File: config.mk
export PLATFORM = ihp-sg13g2
export DESIGN_NAME = shift_pipe
export DESIGN_NICKNAME = d
export VERILOG_FILES = /design/src/rtl/shift_pipe.sv
export SDC_FILE = /design/constraint.sdc
export NUM_CORES = 1
export LEC_CHECK = 0
export ABC_AREA = 1
export BUFFER_PORTS_ARGS = -buffer_cell sg13g2_buf_4
export CAP_MARGIN = 20
export CORE_MARGIN = 20
export CORE_UTILIZATION = 45
export CTS_CLUSTER_SIZE = 4
export DETAILED_ROUTE_END_ITERATION = 10
export GPL_TIMING_DRIVEN = 0
export SETUP_SLACK_MARGIN = 0.1
export SLEW_MARGIN = 20
export SYNTH_ARGS = -nofsm -noshare
export SYNTH_HDL_FRONTEND = slang
export SYNTH_SLANG_ARGS = --single-unit
export TNS_END_PERCENT = 50
File: constraint.sdc
create_clock -name clk -period 1.1 [get_ports clk]
set_input_delay 0.11 -clock clk [delete_from_list [all_inputs] [get_ports clk]]
set_output_delay 0.11 -clock clk [all_outputs]
set_load 0.005 [all_outputs]
File: src/rtl/shift_pipe.sv
// Pipelined log-shifter (ROR/ROL/SLL/SRA). One stage per shift-amount bit.
// The whole pipe advances together and freezes while the output is stalled.
module shift_pipe #(
   parameter int WIDTH   = 16,
   parameter int SHAMT_W = $clog2(WIDTH)
) (
   input  logic               clk,
   input  logic               rst_n,
   input  logic               in_valid,
   output logic               in_ready,
   input  logic [WIDTH-1:0]   in_data,
   input  logic [SHAMT_W-1:0] in_shamt,
   input  logic [1:0]         in_op,
   output logic               out_valid,
   input  logic               out_ready,
   output logic [WIDTH-1:0]   out_data,
   output logic               out_zero
);

   localparam int NS = SHAMT_W;

   localparam logic [1:0] OP_ROR = 2'b00;
   localparam logic [1:0] OP_ROL = 2'b01;
   localparam logic [1:0] OP_SLL = 2'b10;

   if (WIDTH < 4 || WIDTH > 64 || (WIDTH & (WIDTH - 1)) != 0) begin : g_bad_width
      $error("shift_pipe: WIDTH must be a power of two between 4 and 64");
   end

   function automatic logic [WIDTH-1:0] stage_shift(
      input logic [WIDTH-1:0] d,
      input logic [1:0]       op,
      input logic             en,
      input int               amt
   );
      logic [WIDTH-1:0] r;
      r = d;
      if (en) begin
         case (op)
            OP_ROR:  r = (d >> amt) | (d << (WIDTH - amt));
            OP_ROL:  r = (d << amt) | (d >> (WIDTH - amt));
            OP_SLL:  r = d << amt;
            default: r = $signed(d) >>> amt;
         endcase
      end
      return r;
   endfunction

   logic [WIDTH-1:0]   data_q  [NS];
   logic [WIDTH-1:0]   data_d  [NS];
   logic [SHAMT_W-1:0] shamt_q [NS];
   logic [SHAMT_W-1:0] shamt_d [NS];
   logic [1:0]         op_q    [NS];
   logic [1:0]         op_d    [NS];
   logic [NS-1:0]      valid_q;
   logic [NS-1:0]      valid_d;
   logic               zero_q;
   logic               zero_d;
   logic               stall;

   assign stall    = valid_q[NS-1] & ~out_ready;
   assign in_ready = ~stall;

   always_comb begin
      data_d  = data_q;
      shamt_d = shamt_q;
      op_d    = op_q;
      valid_d = valid_q;
      zero_d  = zero_q;
      if (!stall) begin
         // Stage k resolves shamt bit k; bubbles move along with valid=0.
         data_d[0]  = stage_shift(in_data, in_op, in_shamt[0], 1);
         shamt_d[0] = in_shamt;
         op_d[0]    = in_op;
         valid_d[0] = in_valid;
         for (int k = 1; k < NS; k++) begin
            data_d[k]  = stage_shift(data_q[k-1], op_q[k-1], shamt_q[k-1][k], 1 << k);
            shamt_d[k] = shamt_q[k-1];
            op_d[k]    = op_q[k-1];
            valid_d[k] = valid_q[k-1];
         end
         zero_d = (data_d[NS-1] == '0);
      end
   end

   always_ff @(posedge clk) begin
      if (!rst_n) begin
         for (int k = 0; k < NS; k++) begin
            data_q[k]  <= '0;
            shamt_q[k] <= '0;
            op_q[k]    <= '0;
         end
         valid_q <= '0;
         zero_q  <= 1'b0;
      end else begin
         data_q  <= data_d;
         shamt_q <= shamt_d;
         op_q    <= op_d;
         valid_q <= valid_d;
         zero_q  <= zero_d;
      end
   end

   assign out_valid = valid_q[NS-1];
   assign out_data  = data_q[NS-1];
   assign out_zero  = zero_q;

endmodule

==> out/qor.csv, run 1 <==
stage;metric;value;unit
run_status;status;complete, but fails checks;
run_status;failed_checks;max-fanout violations, negative setup slack;
placed_design;dp_hpwl;15.9;mm
timing;period_needed;1.14;ns
timing;setup_viol;4;
routing;finalWirelength;22.4;mm
final_layout;nets;858;
setup_path;slowest_delay;0.20;ns
floorplanning;dieWidth;177;µm
yosys;synth_xor_area_frac;0.00687;
timing;hold_viol;0;
min_path;hold_end;data_q[50];
timing;finClkSkew;0.00635;ns
clock_tree;cts_made_buffers;17;
global_routing;grt_max_degree;17;
clock_tree;cts_sinks;81;
final_layout;final_core_util;0.690;
floorplanning;num_tap_cells;0;
timing;tightest_slew;0.410;ns
timing;timing.final.ws_setup;-0.0360;ns
clock_tree;cts-root-buf;buf_4;
setup_path;crit_fanout;3;
power_and_ir_drop;power.density;600;nW/µm²
final_layout;stdcell_area;12500;µm²
yosys;synth-simple-area-share;0.122;
timing;max_freq;0.880;GHz
floorplanning;coreArea;18100;µm²
yosys;synth_top_area_share;0.470;
yosys;syn_area;8450;µm²
timing;hold_ws;0.0269;ns
power_and_ir_drop;max-vdd-ir-drop;10.9;mV
global_routing;grt_pass1_wl;32.2;mm
routing;drt_pre_antenna_iters;5;
timing;rsz0062_at_grt;yes;
yosys;synth_area_per_cell;14.1;µm²
timing;slew_viol_final;0;
min_path;hold_path.class;in -> reg;
timing;relSlewSlack;0.836;
timing;drv_fanout;1;
clock_tree;htreeDepth;4;
placed_design;place_ws;-0.276;ns
global_routing;gr-total-overflow;0;
run;cap_violations;0;
global_routing;grt_antenna_before_repair;0;
yosys;yosysTopAreaCell;dfrbpq_1;
yosys;yosys_warnings;1;
global_routing;grt_pass1_vias;4922;
routing;drt-wirelength-per-cell;26.5;µm
setup_path;critPathRequiredTime;0.99;ns
min_path;hold_depth;3;
setup_path;crit_path_top_delay_cell;dfrbpq_2;
routing;drt_iter0_markers;429;
timing;min_period_over_period;1.03;
yosys;ys_seq_elements;81;
floorplanning;die_h;177;µm
yosys;synth.distinct_cells;22;
routing;via_per_inst;6.18;
routing;drc;0;
setup_path;rr_endpoint;out_zero;
setup_path;end_kind;output port;
setup_path;reg2reg_depth;9;
clock_tree;cts.clk_slew.worst_paths;0.03;ns
placed_design;placed_area;9910;µm²
yosys;synth_area_leaders;dfrbpq_1, a21oi_1, o21ai_1, nand2_1, inv_1;
setup_path;r2r-start;shamt_q[7];
setup_path;crit_top_cell;buf_16;
yosys;synth_comb_area_leader;compound AO/OA/AOI/OAI gates;
placed_design;gp_congestion;0.512;
clock_tree;cts_tree;built;
setup_path;cp_cell_sequence;nand2b_1 > buf_8 > buf_16 > buf_16 > buf_16 > buf_8;
routing;vias;5218;
yosys;synth_cells;601;
min_path;min_from;in_shamt[0];
final_layout;antennaDiodeCount;0;
floorplanning;start_util;0.467;
routing;drtAntennaViolNets;0;
yosys;seq_area_frac_synth;0.470;
setup_path;crit_family;buffers and inverters;
placed_design;io_buffers;40;
global_routing;grt_util_all_layers;0.0912;
final_layout;synthToLayoutAreaGrowth;47.8;%
power_and_ir_drop;leakage;465;nW
setup_path;cp_num_buf_inv;5;
floorplanning;dieArea;31300;µm²
yosys;synth.area.mux_share;0;
yosys;synth-compound-area-share;0.290;
clock_tree;clock_latency;0.34;ns
final_layout;drive_gt1_frac;0.243;
setup_path;path_class;reg -> out;
setup_path;cp-start-kind;flop;
floorplanning;io_pins;45;
floorplanning;placementRows;35;
clock_tree;clock_path_buffers;2;
setup_path;cp.arrival;1.03;ns
setup_path;reg2reg_slack;-0.03;ns
-- worst max-delay path by stage --
| stage | start | to | slack, ns | cells past startpoint |
|---|---|---|---|---|
| 2_1_floorplan | shamt_q[7] | out_zero | 0.21 | 10 |
| 3_3_place_gp | out_ready | in_ready | -0.04 | 6 |
| 3_5_place_dp | out_ready | out_data[10] | -0.28 | 8 |
| 4_1_cts | valid_q[3] | in_ready | -0.01 | 6 |
| 5_1_grt | shamt_q[7] | out_zero | -0.11 | 9 |
| 6_report | valid_q[3] | in_ready | -0.04 | 6 |
-- report_power, final --
group	internal, W	switching (W)
Sequential	0.00425	0.000122
Clock	0.00114	0.000834
Combinational	0.000561	0.000590
-- placed cells by master (no fill, tap or decap) --
cell             n
o21ai_1        105
a21oi_1         96
tiehi           81
dfrbpq_1        78
inv_1           72
buf_1           58
buf_4           51
nand2_1         48
buf_8           46
a21oi_2         37
nand3_1         32
dlygate4sd3_1   22
buf_16          19
a221oi_1        19
buf_2           17
nand2_2         15
nor2_1          13
nor2_2          10
nand2b_1         5
nor2b_1          5
xnor2_1          3
inv_4            3
dfrbpq_2         3
inv_2            2
inv_16           1
nor3_2           1
a22oi_1          1
xor2_1           1
nand3b_1         1
-- Yosys cell counts --
library cell and number:
buf_4 2, tiehi 1, xnor2_1 3, a221oi_1 19
nand3b_1 1, buf_8 5, dfrbpq_1 81, inv_1 60
nor3_1 1, nor2b_1 5, a21oi_1 133, nand2_1 62
buf_1 41, o21ai_1 105, a22oi_1 1, inv_2 3
nand3_1 32, nand2_2 1, xor2_1 1, nand2b_1 5
buf_2 16, nor2_1 23
-- metal layers --
metal,global-route usage,vias to the layer above,wire length [µm]
Metal3,0.128,349,8260
Metal1,-,2513,-
Metal5,0,-,15
Metal4,0.00772,4,2450
Metal2,0.244,2352,11600
-- logic make-up (layout without fill, tap and decap cells) --
logic type	Yosys count	after routing
buf+inv	127	291
xor+xnor	4	4
compound gates	258	258
flops	81	81
other cells	1	81
simple gates	130	130
-- layout make-up --
class / instances / area, µm²
plain buffers: 64 / 1060
clock buffers: 17 / 392
clock inverters: 15 / 81.6
fillers: 829 / 5610
inverters: 63 / 392
multi-input cells: 392 / 3830
flip-flops and latches: 81 / 3970
tie cells: 81 / 588
repair buffers: 132 / 2170
-- worst register-to-register path, stage by stage, from the launching register on --
cell and delay, ns:
dfrbpq_1 0.19, buf_8 0.09, buf_8 0.07, buf_4 0.11, nor2b_1 0.05, a21oi_1 0.15
nand3_1 0.13, nor2_2 0.07, nand2_2 0.06, a21oi_1 0.08
-- through the flow --
step	setup TNS [ns]	cells	power (W)
2_1_floorplan	0	681	0.00485
3_3_place_gp	-0.0521	721	0.00513
3_5_place_dp	-8.94	763	0.00518
4_1_cts	-0.0102	829	0.00733
5_1_grt	-0.572	845	0.00775
6_report	-0.0822	845	0.00749
-- repair_timing --
| action | 4_1_cts | 5_1_grt |
|---|---|---|
| gates resized for setup | 115 | 109 |
| setup buffers | 20 | 8 |
| endpoints found under the setup margin | 78 | 77 |
| hold buffers | 14 | 8 |
| pin swaps | 12 | 37 |
| hold endpoints to repair | 13 | 8 |
-- state kept, by name, summed over array words and instances (netlist names) --
signal and flops:
data_q 48, out_data 16, op_q 6, shamt_q 6, valid_q 4, out_zero 1
Note: power is estimated with default switching activity, not from simulation.
==> run 2, diff against run 1 <==
--- a/config.mk
+++ b/config.mk
@@ -10,9 +10,10 @@
 export CAP_MARGIN = 20
 export CORE_MARGIN = 20
 export CORE_UTILIZATION = 45
-export CTS_CLUSTER_SIZE = 4
+export CTS_CLUSTER_SIZE = 6
 export DETAILED_ROUTE_END_ITERATION = 10
 export GPL_TIMING_DRIVEN = 0
+export RECOVER_POWER = 50
 export SETUP_SLACK_MARGIN = 0.1
 export SLEW_MARGIN = 20
 export SYNTH_ARGS = -nofsm -noshare
==> run 2 against run 1 <==
  * The flow still finishes with violations (max-fanout violations, negative setup slack)
  * Sequential power barely moved
  * Die area is the same
  * Cell count unchanged
  * First-iteration DRC count fell by 14%
  * Non-clock buffer count unchanged
  * Critical endpoint unchanged
  * Largest power group unchanged
==> out/qor.csv, run 2 (synthesis results as in run 1) <==
stage;metric;value;unit
run_status;status;complete, but fails checks;
run_status;failed_checks;max-fanout violations, negative setup slack;
timing;relSlewSlack;0.833;
setup_path;crit_top_cell;buf_16;
final_layout;final_cell_mix;o21ai_1, a21oi_1, tiehi, dfrbpq_1, inv_1;
placed_design;gp_congestion;0.512;
clock_tree;clock_latency;0.34;ns
clock_tree;clock_path_buffers;2;
final_layout;drive_gt1_frac;0.222;
final_layout;largest_reg_flops;48;
routing;drtAntennaViolNets;0;
setup_path;crit_fanout;3;
clock_tree;cts.clk_slew.worst_paths;0.03;ns
power_and_ir_drop;leakage;462;nW
placed_design;dp.cells;763;
clock_tree;cts-root-buf;buf_4;
floorplanning;num_tap_cells;0;
floorplanning;dieWidth;177;µm
clock_tree;htreeDepth;4;
routing;wl_metal2;11.5;mm
setup_path;path_class;reg -> out;
routing;drt_iter0_markers;370;
final_layout;top_register;data_q;
timing;tightest_slew;0.418;ns
final_layout;layout.cells.non_filler;845;
placed_design;dp_hpwl;15.9;mm
timing;period_needed;1.14;ns
timing;rsz0062_at_grt;yes;
setup_path;end_kind;output port;
global_routing;grt_pass1_wl;32.2;mm
global_routing;grt_antenna_before_repair;0;
timing;drv_fanout;1;
setup_path;critPathRequiredTime;0.99;ns
setup_path;cp.arrival;1.03;ns
routing;vias;5238;
timing;hold_viol;0;
power_and_ir_drop;power.density;599;nW/µm²
floorplanning;start_util;0.467;
global_routing;grt_max_degree;17;
global_routing;grt_util_all_layers;0.0912;
timing;min_period_over_period;1.03;
floorplanning;io_pins;45;
power_and_ir_drop;power.total;0.00748;W
final_layout;n_fill_cell;829;
timing;timing.final.ws_setup;-0.0362;ns
placed_design;place_ws;-0.276;ns
timing;slew_viol_final;0;
clock_tree;cts_sinks;81;
routing;via_per_inst;6.20;
global_routing;gr-total-overflow;0;
floorplanning;die_h;177;µm
final_layout;final_core_util;0.690;
routing;drt-wirelength-per-cell;26.4;µm
setup_path;cp-start-kind;flop;
routing;metal3_length;8.28;mm
floorplanning;coreArea;18100;µm²
routing;finalWirelength;22.3;mm
clock_tree;cts_made_buffers;17;
setup_path;crit_family;buffers and inverters;
setup_path;cp_cell_sequence;nand2b_1 > buf_8 > buf_16 > buf_16 > buf_16 > buf_8;
routing;drt_pre_antenna_iters;6;
global_routing;grt_pass1_vias;4922;
floorplanning;dieArea;31300;µm²
timing;finClkSkew;0.00634;ns
setup_path;crit_path_top_delay_cell;dfrbpq_2;
timing;setup_viol;4;
final_layout;nets;858;
clock_tree;cts_tree;built;
final_layout;synthToLayoutAreaGrowth;47.8;%
min_path;hold_path.class;in -> reg;
setup_path;cp_num_buf_inv;5;
placed_design;io_buffers;40;
final_layout;antennaDiodeCount;0;
routing;metal4WireLength;2.55;mm
routing;drc;0;
floorplanning;placementRows;35;
power_and_ir_drop;max-vdd-ir-drop;11.0;mV
timing;max_freq;0.880;GHz
final_layout;final_common_cell;o21ai_1;
setup_path;slowest_delay;0.19;ns
run;cap_violations;0;
[run 2: power by group]
part	switching [W]	internal, W	total, W
registers	0.000122	0.00425	0.00437
logic	0.000585	0.000555	0.00114
clock network	0.000837	0.00114	0.00198
[run 2: worst paths after layout]
kind                             startpoint          to  slack [ns]  cells past startpoint
worst max-delay path             valid_q[3]    in_ready       -0.04                      6
worst min-delay path            in_shamt[0]  data_q[50]        0.02                      3
worst max register to register   shamt_q[7]    out_zero       -0.03                      9
worst min register to register   valid_q[2]  valid_q[2]        0.30                      2
[run 2: stage by stage]
step | cell area (µm²) | hold WS, ns | setup TNS (ns)
6_report | 12500 | 0.0244 | -0.0831
5_1_grt | 12500 | 0.00494 | -0.572
4_1_cts | 11400 | 0.00246 | -0.0102
3_5_place_dp | 9910 | 0.283 | -8.94
3_3_place_gp | 9610 | 0.278 | -0.0521
2_1_floorplan | 9030 | 0.210 | 0
[run 2: final cells by class]
cell class | instances | area (µm²) | share of cell area
flip-flops and latches | 81 | 3970 | 0.318
plain buffers | 64 | 1060 | 0.0847
inverters | 63 | 392 | 0.0314
multi-input cells | 392 | 3830 | 0.307
clock buffers | 17 | 392 | 0.0314
clock inverters | 15 | 81.6 | 0.00654
tie cells | 81 | 588 | 0.0471
repair buffers | 132 | 2170 | 0.174
[run 2: worst min-delay path: stages]
cell and delay (ns):
buf_2 0.09, nand3_1 0.06, a21oi_1 0.06
[run 2: what timing repair did]
item,4_1_cts,5_1_grt
pin swaps,12,37
hold endpoints to repair,13,8
endpoints found under the setup margin,78,77
setup buffers,20,8
resized for setup,115,109
hold buffers,14,8
[run 2: layer usage]
layer,global-route usage,part of all wire,up-vias
Metal1,-,-,2510
Metal2,0.244,0.51,2353
Metal3,0.128,0.37,373
Metal4,0.00772,0.11,2
Metal5,0,0,-
==> run 3, diff against run 2 <==
--- a/config.mk
+++ b/config.mk
@@ -14,7 +14,6 @@
 export DETAILED_ROUTE_END_ITERATION = 10
 export GPL_TIMING_DRIVEN = 0
 export RECOVER_POWER = 50
-export SETUP_SLACK_MARGIN = 0.1
 export SLEW_MARGIN = 20
 export SYNTH_ARGS = -nofsm -noshare
 export SYNTH_HDL_FRONTEND = slang
==> run 3 against run 2 <==
  * The flow still finishes with violations (max-fanout violations, negative setup slack)
  * Utilization shrank 7.0 points
  * Worst setup slack lost 0.0062 ns
  * Maximum frequency shrank 0.54%
  * Power shrank 2.9%
  * Sequential cell count is the same
  * Clock skew is essentially flat
  * Sequential share of layout area grew 3.6 points
  * Sequential power is essentially flat
  * Clock power is essentially flat
  * Via count shrank 5.0%
  * Critical endpoint is now out_zero
  * Largest cell class unchanged
  * Largest power group unchanged
==> out/qor.csv, run 3 (synthesis results as in run 1) <==
stage;metric;value;unit
setup_path;rr_endpoint;out_zero;
routing;finalWirelength;20.3;mm
run_status;failed_checks;max-fanout violations, negative setup slack;
final_layout;final_common_cell;a21oi_1;
setup_path;critPathRequiredTime;1.32;ns
routing;drt_iter0_markers;293;
setup_path;crit_fanout;8;
placed_design;dp_hpwl;15.9;mm
floorplanning;coreArea;18100;µm²
timing;min_period_over_period;1.04;
timing;setup_viol;2;
placed_design;io_buffers;40;
power_and_ir_drop;power.total;0.00727;W
routing;drt-wirelength-per-cell;24.6;µm
global_routing;grt_pass1_wl;30.8;mm
global_routing;grt_pass1_vias;4789;
floorplanning;die_h;177;µm
timing;tightest_slew;0.410;ns
power_and_ir_drop;leakage;502;nW
clock_tree;cts-root-buf;buf_4;
floorplanning;placementRows;35;
setup_path;end_kind;flop;
final_layout;drive_gt1_frac;0.167;
power_and_ir_drop;power.density;647;nW/µm²
timing;drv_fanout;1;
placed_design;gp_congestion;0.512;
clock_tree;clock_path_buffers;2;
floorplanning;start_util;0.467;
setup_path;path_class;reg -> reg;
global_routing;grt_max_degree;17;
placed_design;placed_area;9910;µm²
final_layout;synthToLayoutAreaGrowth;32.9;%
final_layout;final_cell_mix;a21oi_1, o21ai_1, tiehi, dfrbpq_1, inv_1;
routing;drt_pre_antenna_iters;5;
timing;slew_viol_final;0;
clock_tree;cts.clk_slew.worst_paths;0.04;ns
min_path;hold_path.class;in -> reg;
setup_path;cp-start-kind;flop;
final_layout;final_core_util;0.620;
min_path;min_from;in_data[9];
global_routing;grt_antenna_before_repair;0;
timing;max_freq;0.875;GHz
clock_tree;cts_sinks;81;
floorplanning;dieArea;31300;µm²
routing;via_per_inst;6.04;
routing;drc;0;
timing;period_needed;1.14;ns
min_path;hold_end;data_q[57];
clock_tree;cts_made_buffers;17;
routing;vias;4977;
final_layout;stdcell_area;11200;µm²
timing;relSlewSlack;0.837;
timing;hold_viol;0;
setup_path;cp.arrival;1.36;ns
timing;timing.final.ws_setup;-0.0423;ns
setup_path;reg2reg_depth;11;
floorplanning;num_tap_cells;0;
setup_path;reg2reg_slack;-0.04;ns
timing;finClkSkew;0.00634;ns
floorplanning;io_pins;45;
clock_tree;cts_tree;built;
final_layout;top_register;data_q;
final_layout;nets;837;
min_path;hold_depth;3;
clock_tree;htreeDepth;4;
floorplanning;dieWidth;177;µm
power_and_ir_drop;max-vdd-ir-drop;8.12;mV
routing;drtAntennaViolNets;0;
global_routing;grt_util_all_layers;0.0870;
final_layout;antennaDiodeCount;0;
timing;rsz0062_at_grt;yes;
run_status;status;complete, but fails checks;
setup_path;r2r-start;shamt_q[7];
global_routing;gr-total-overflow;0;
final_layout;largest_reg_flops;48;
run;cap_violations;0;
clock_tree;clock_latency;0.34;ns
## run 3: routing by layer
layer | vias up | routed length (µm) | part of all wire | GRT usage
Metal1 | 2466 | - | - | -
Metal2 | 2250 | 10700 | 0.53 | 0.229
Metal3 | 259 | 7930 | 0.39 | 0.124
Metal4 | 2 | 1650 | 0.081 | 0.00845
Metal5 | - | 16 | 0.00079 | 0
## run 3: layout make-up
type	count	area, µm²
Inverter	63	356
Multi-Input combinational cell	392	3620
Buffer	64	724
Clock inverter	15	81.6
Sequential cell	81	3970
Fill cell	955	6870
Timing Repair Buffer	111	1500
Clock buffer	17	392
Tie cell	81	588
## run 3: through the flow
stage / TNS (ns) / worst slack (ns) / hold WS (ns) / std cells
5_1_grt: -0.517 / -0.108 / 0.000820 / 824
3_3_place_gp: -0.0521 / -0.0362 / 0.278 / 721
2_1_floorplan: 0 / 0.209 / 0.210 / 681
4_1_cts: -0.110 / -0.0572 / 0.00220 / 812
3_5_place_dp: -8.94 / -0.276 / 0.283 / 763
6_report: -0.0842 / -0.0423 / 0.0184 / 824
## run 3: power breakdown
group | switching, W | internal [W]
registers | 0.000114 | 0.00425
logic | 0.000514 | 0.000430
clock network | 0.000826 | 0.00114
total | 0.00145 | 0.00581
## run 3: critical path, cell delays in order (launching register included)
cell and delay (ns):
dfrbpq_1 0.19, buf_8 0.09, inv_4 0.03, buf_4 0.08, buf_8 0.08, nand2_1 0.05
o21ai_1 0.12, nor2_2 0.08, nand3_1 0.10, nor2_2 0.08, nand2_2 0.06, a21oi_2 0.07
## run 3: how the worst max path moves through the flow
stage	startpoint	to	slack, ns	depth (start not counted)
floorplan	shamt_q[7]	out_zero	0.21	10
global placement	out_ready	in_ready	-0.04	6
detailed placement	out_ready	out_data[10]	-0.28	8
CTS	shamt_q[7]	out_zero	-0.06	11
global route	valid_q[3]	in_ready	-0.11	6
finish	shamt_q[7]	out_zero	-0.04	11
## run 3: what timing repair did
item                                    4_1_cts  5_1_grt
gates resized for setup                      38       59
hold buffers                                 14        3
pin swaps                                     2       11
setup buffers                                 3        9
endpoints found under the setup margin       62       68
hold endpoints to repair                     12        3
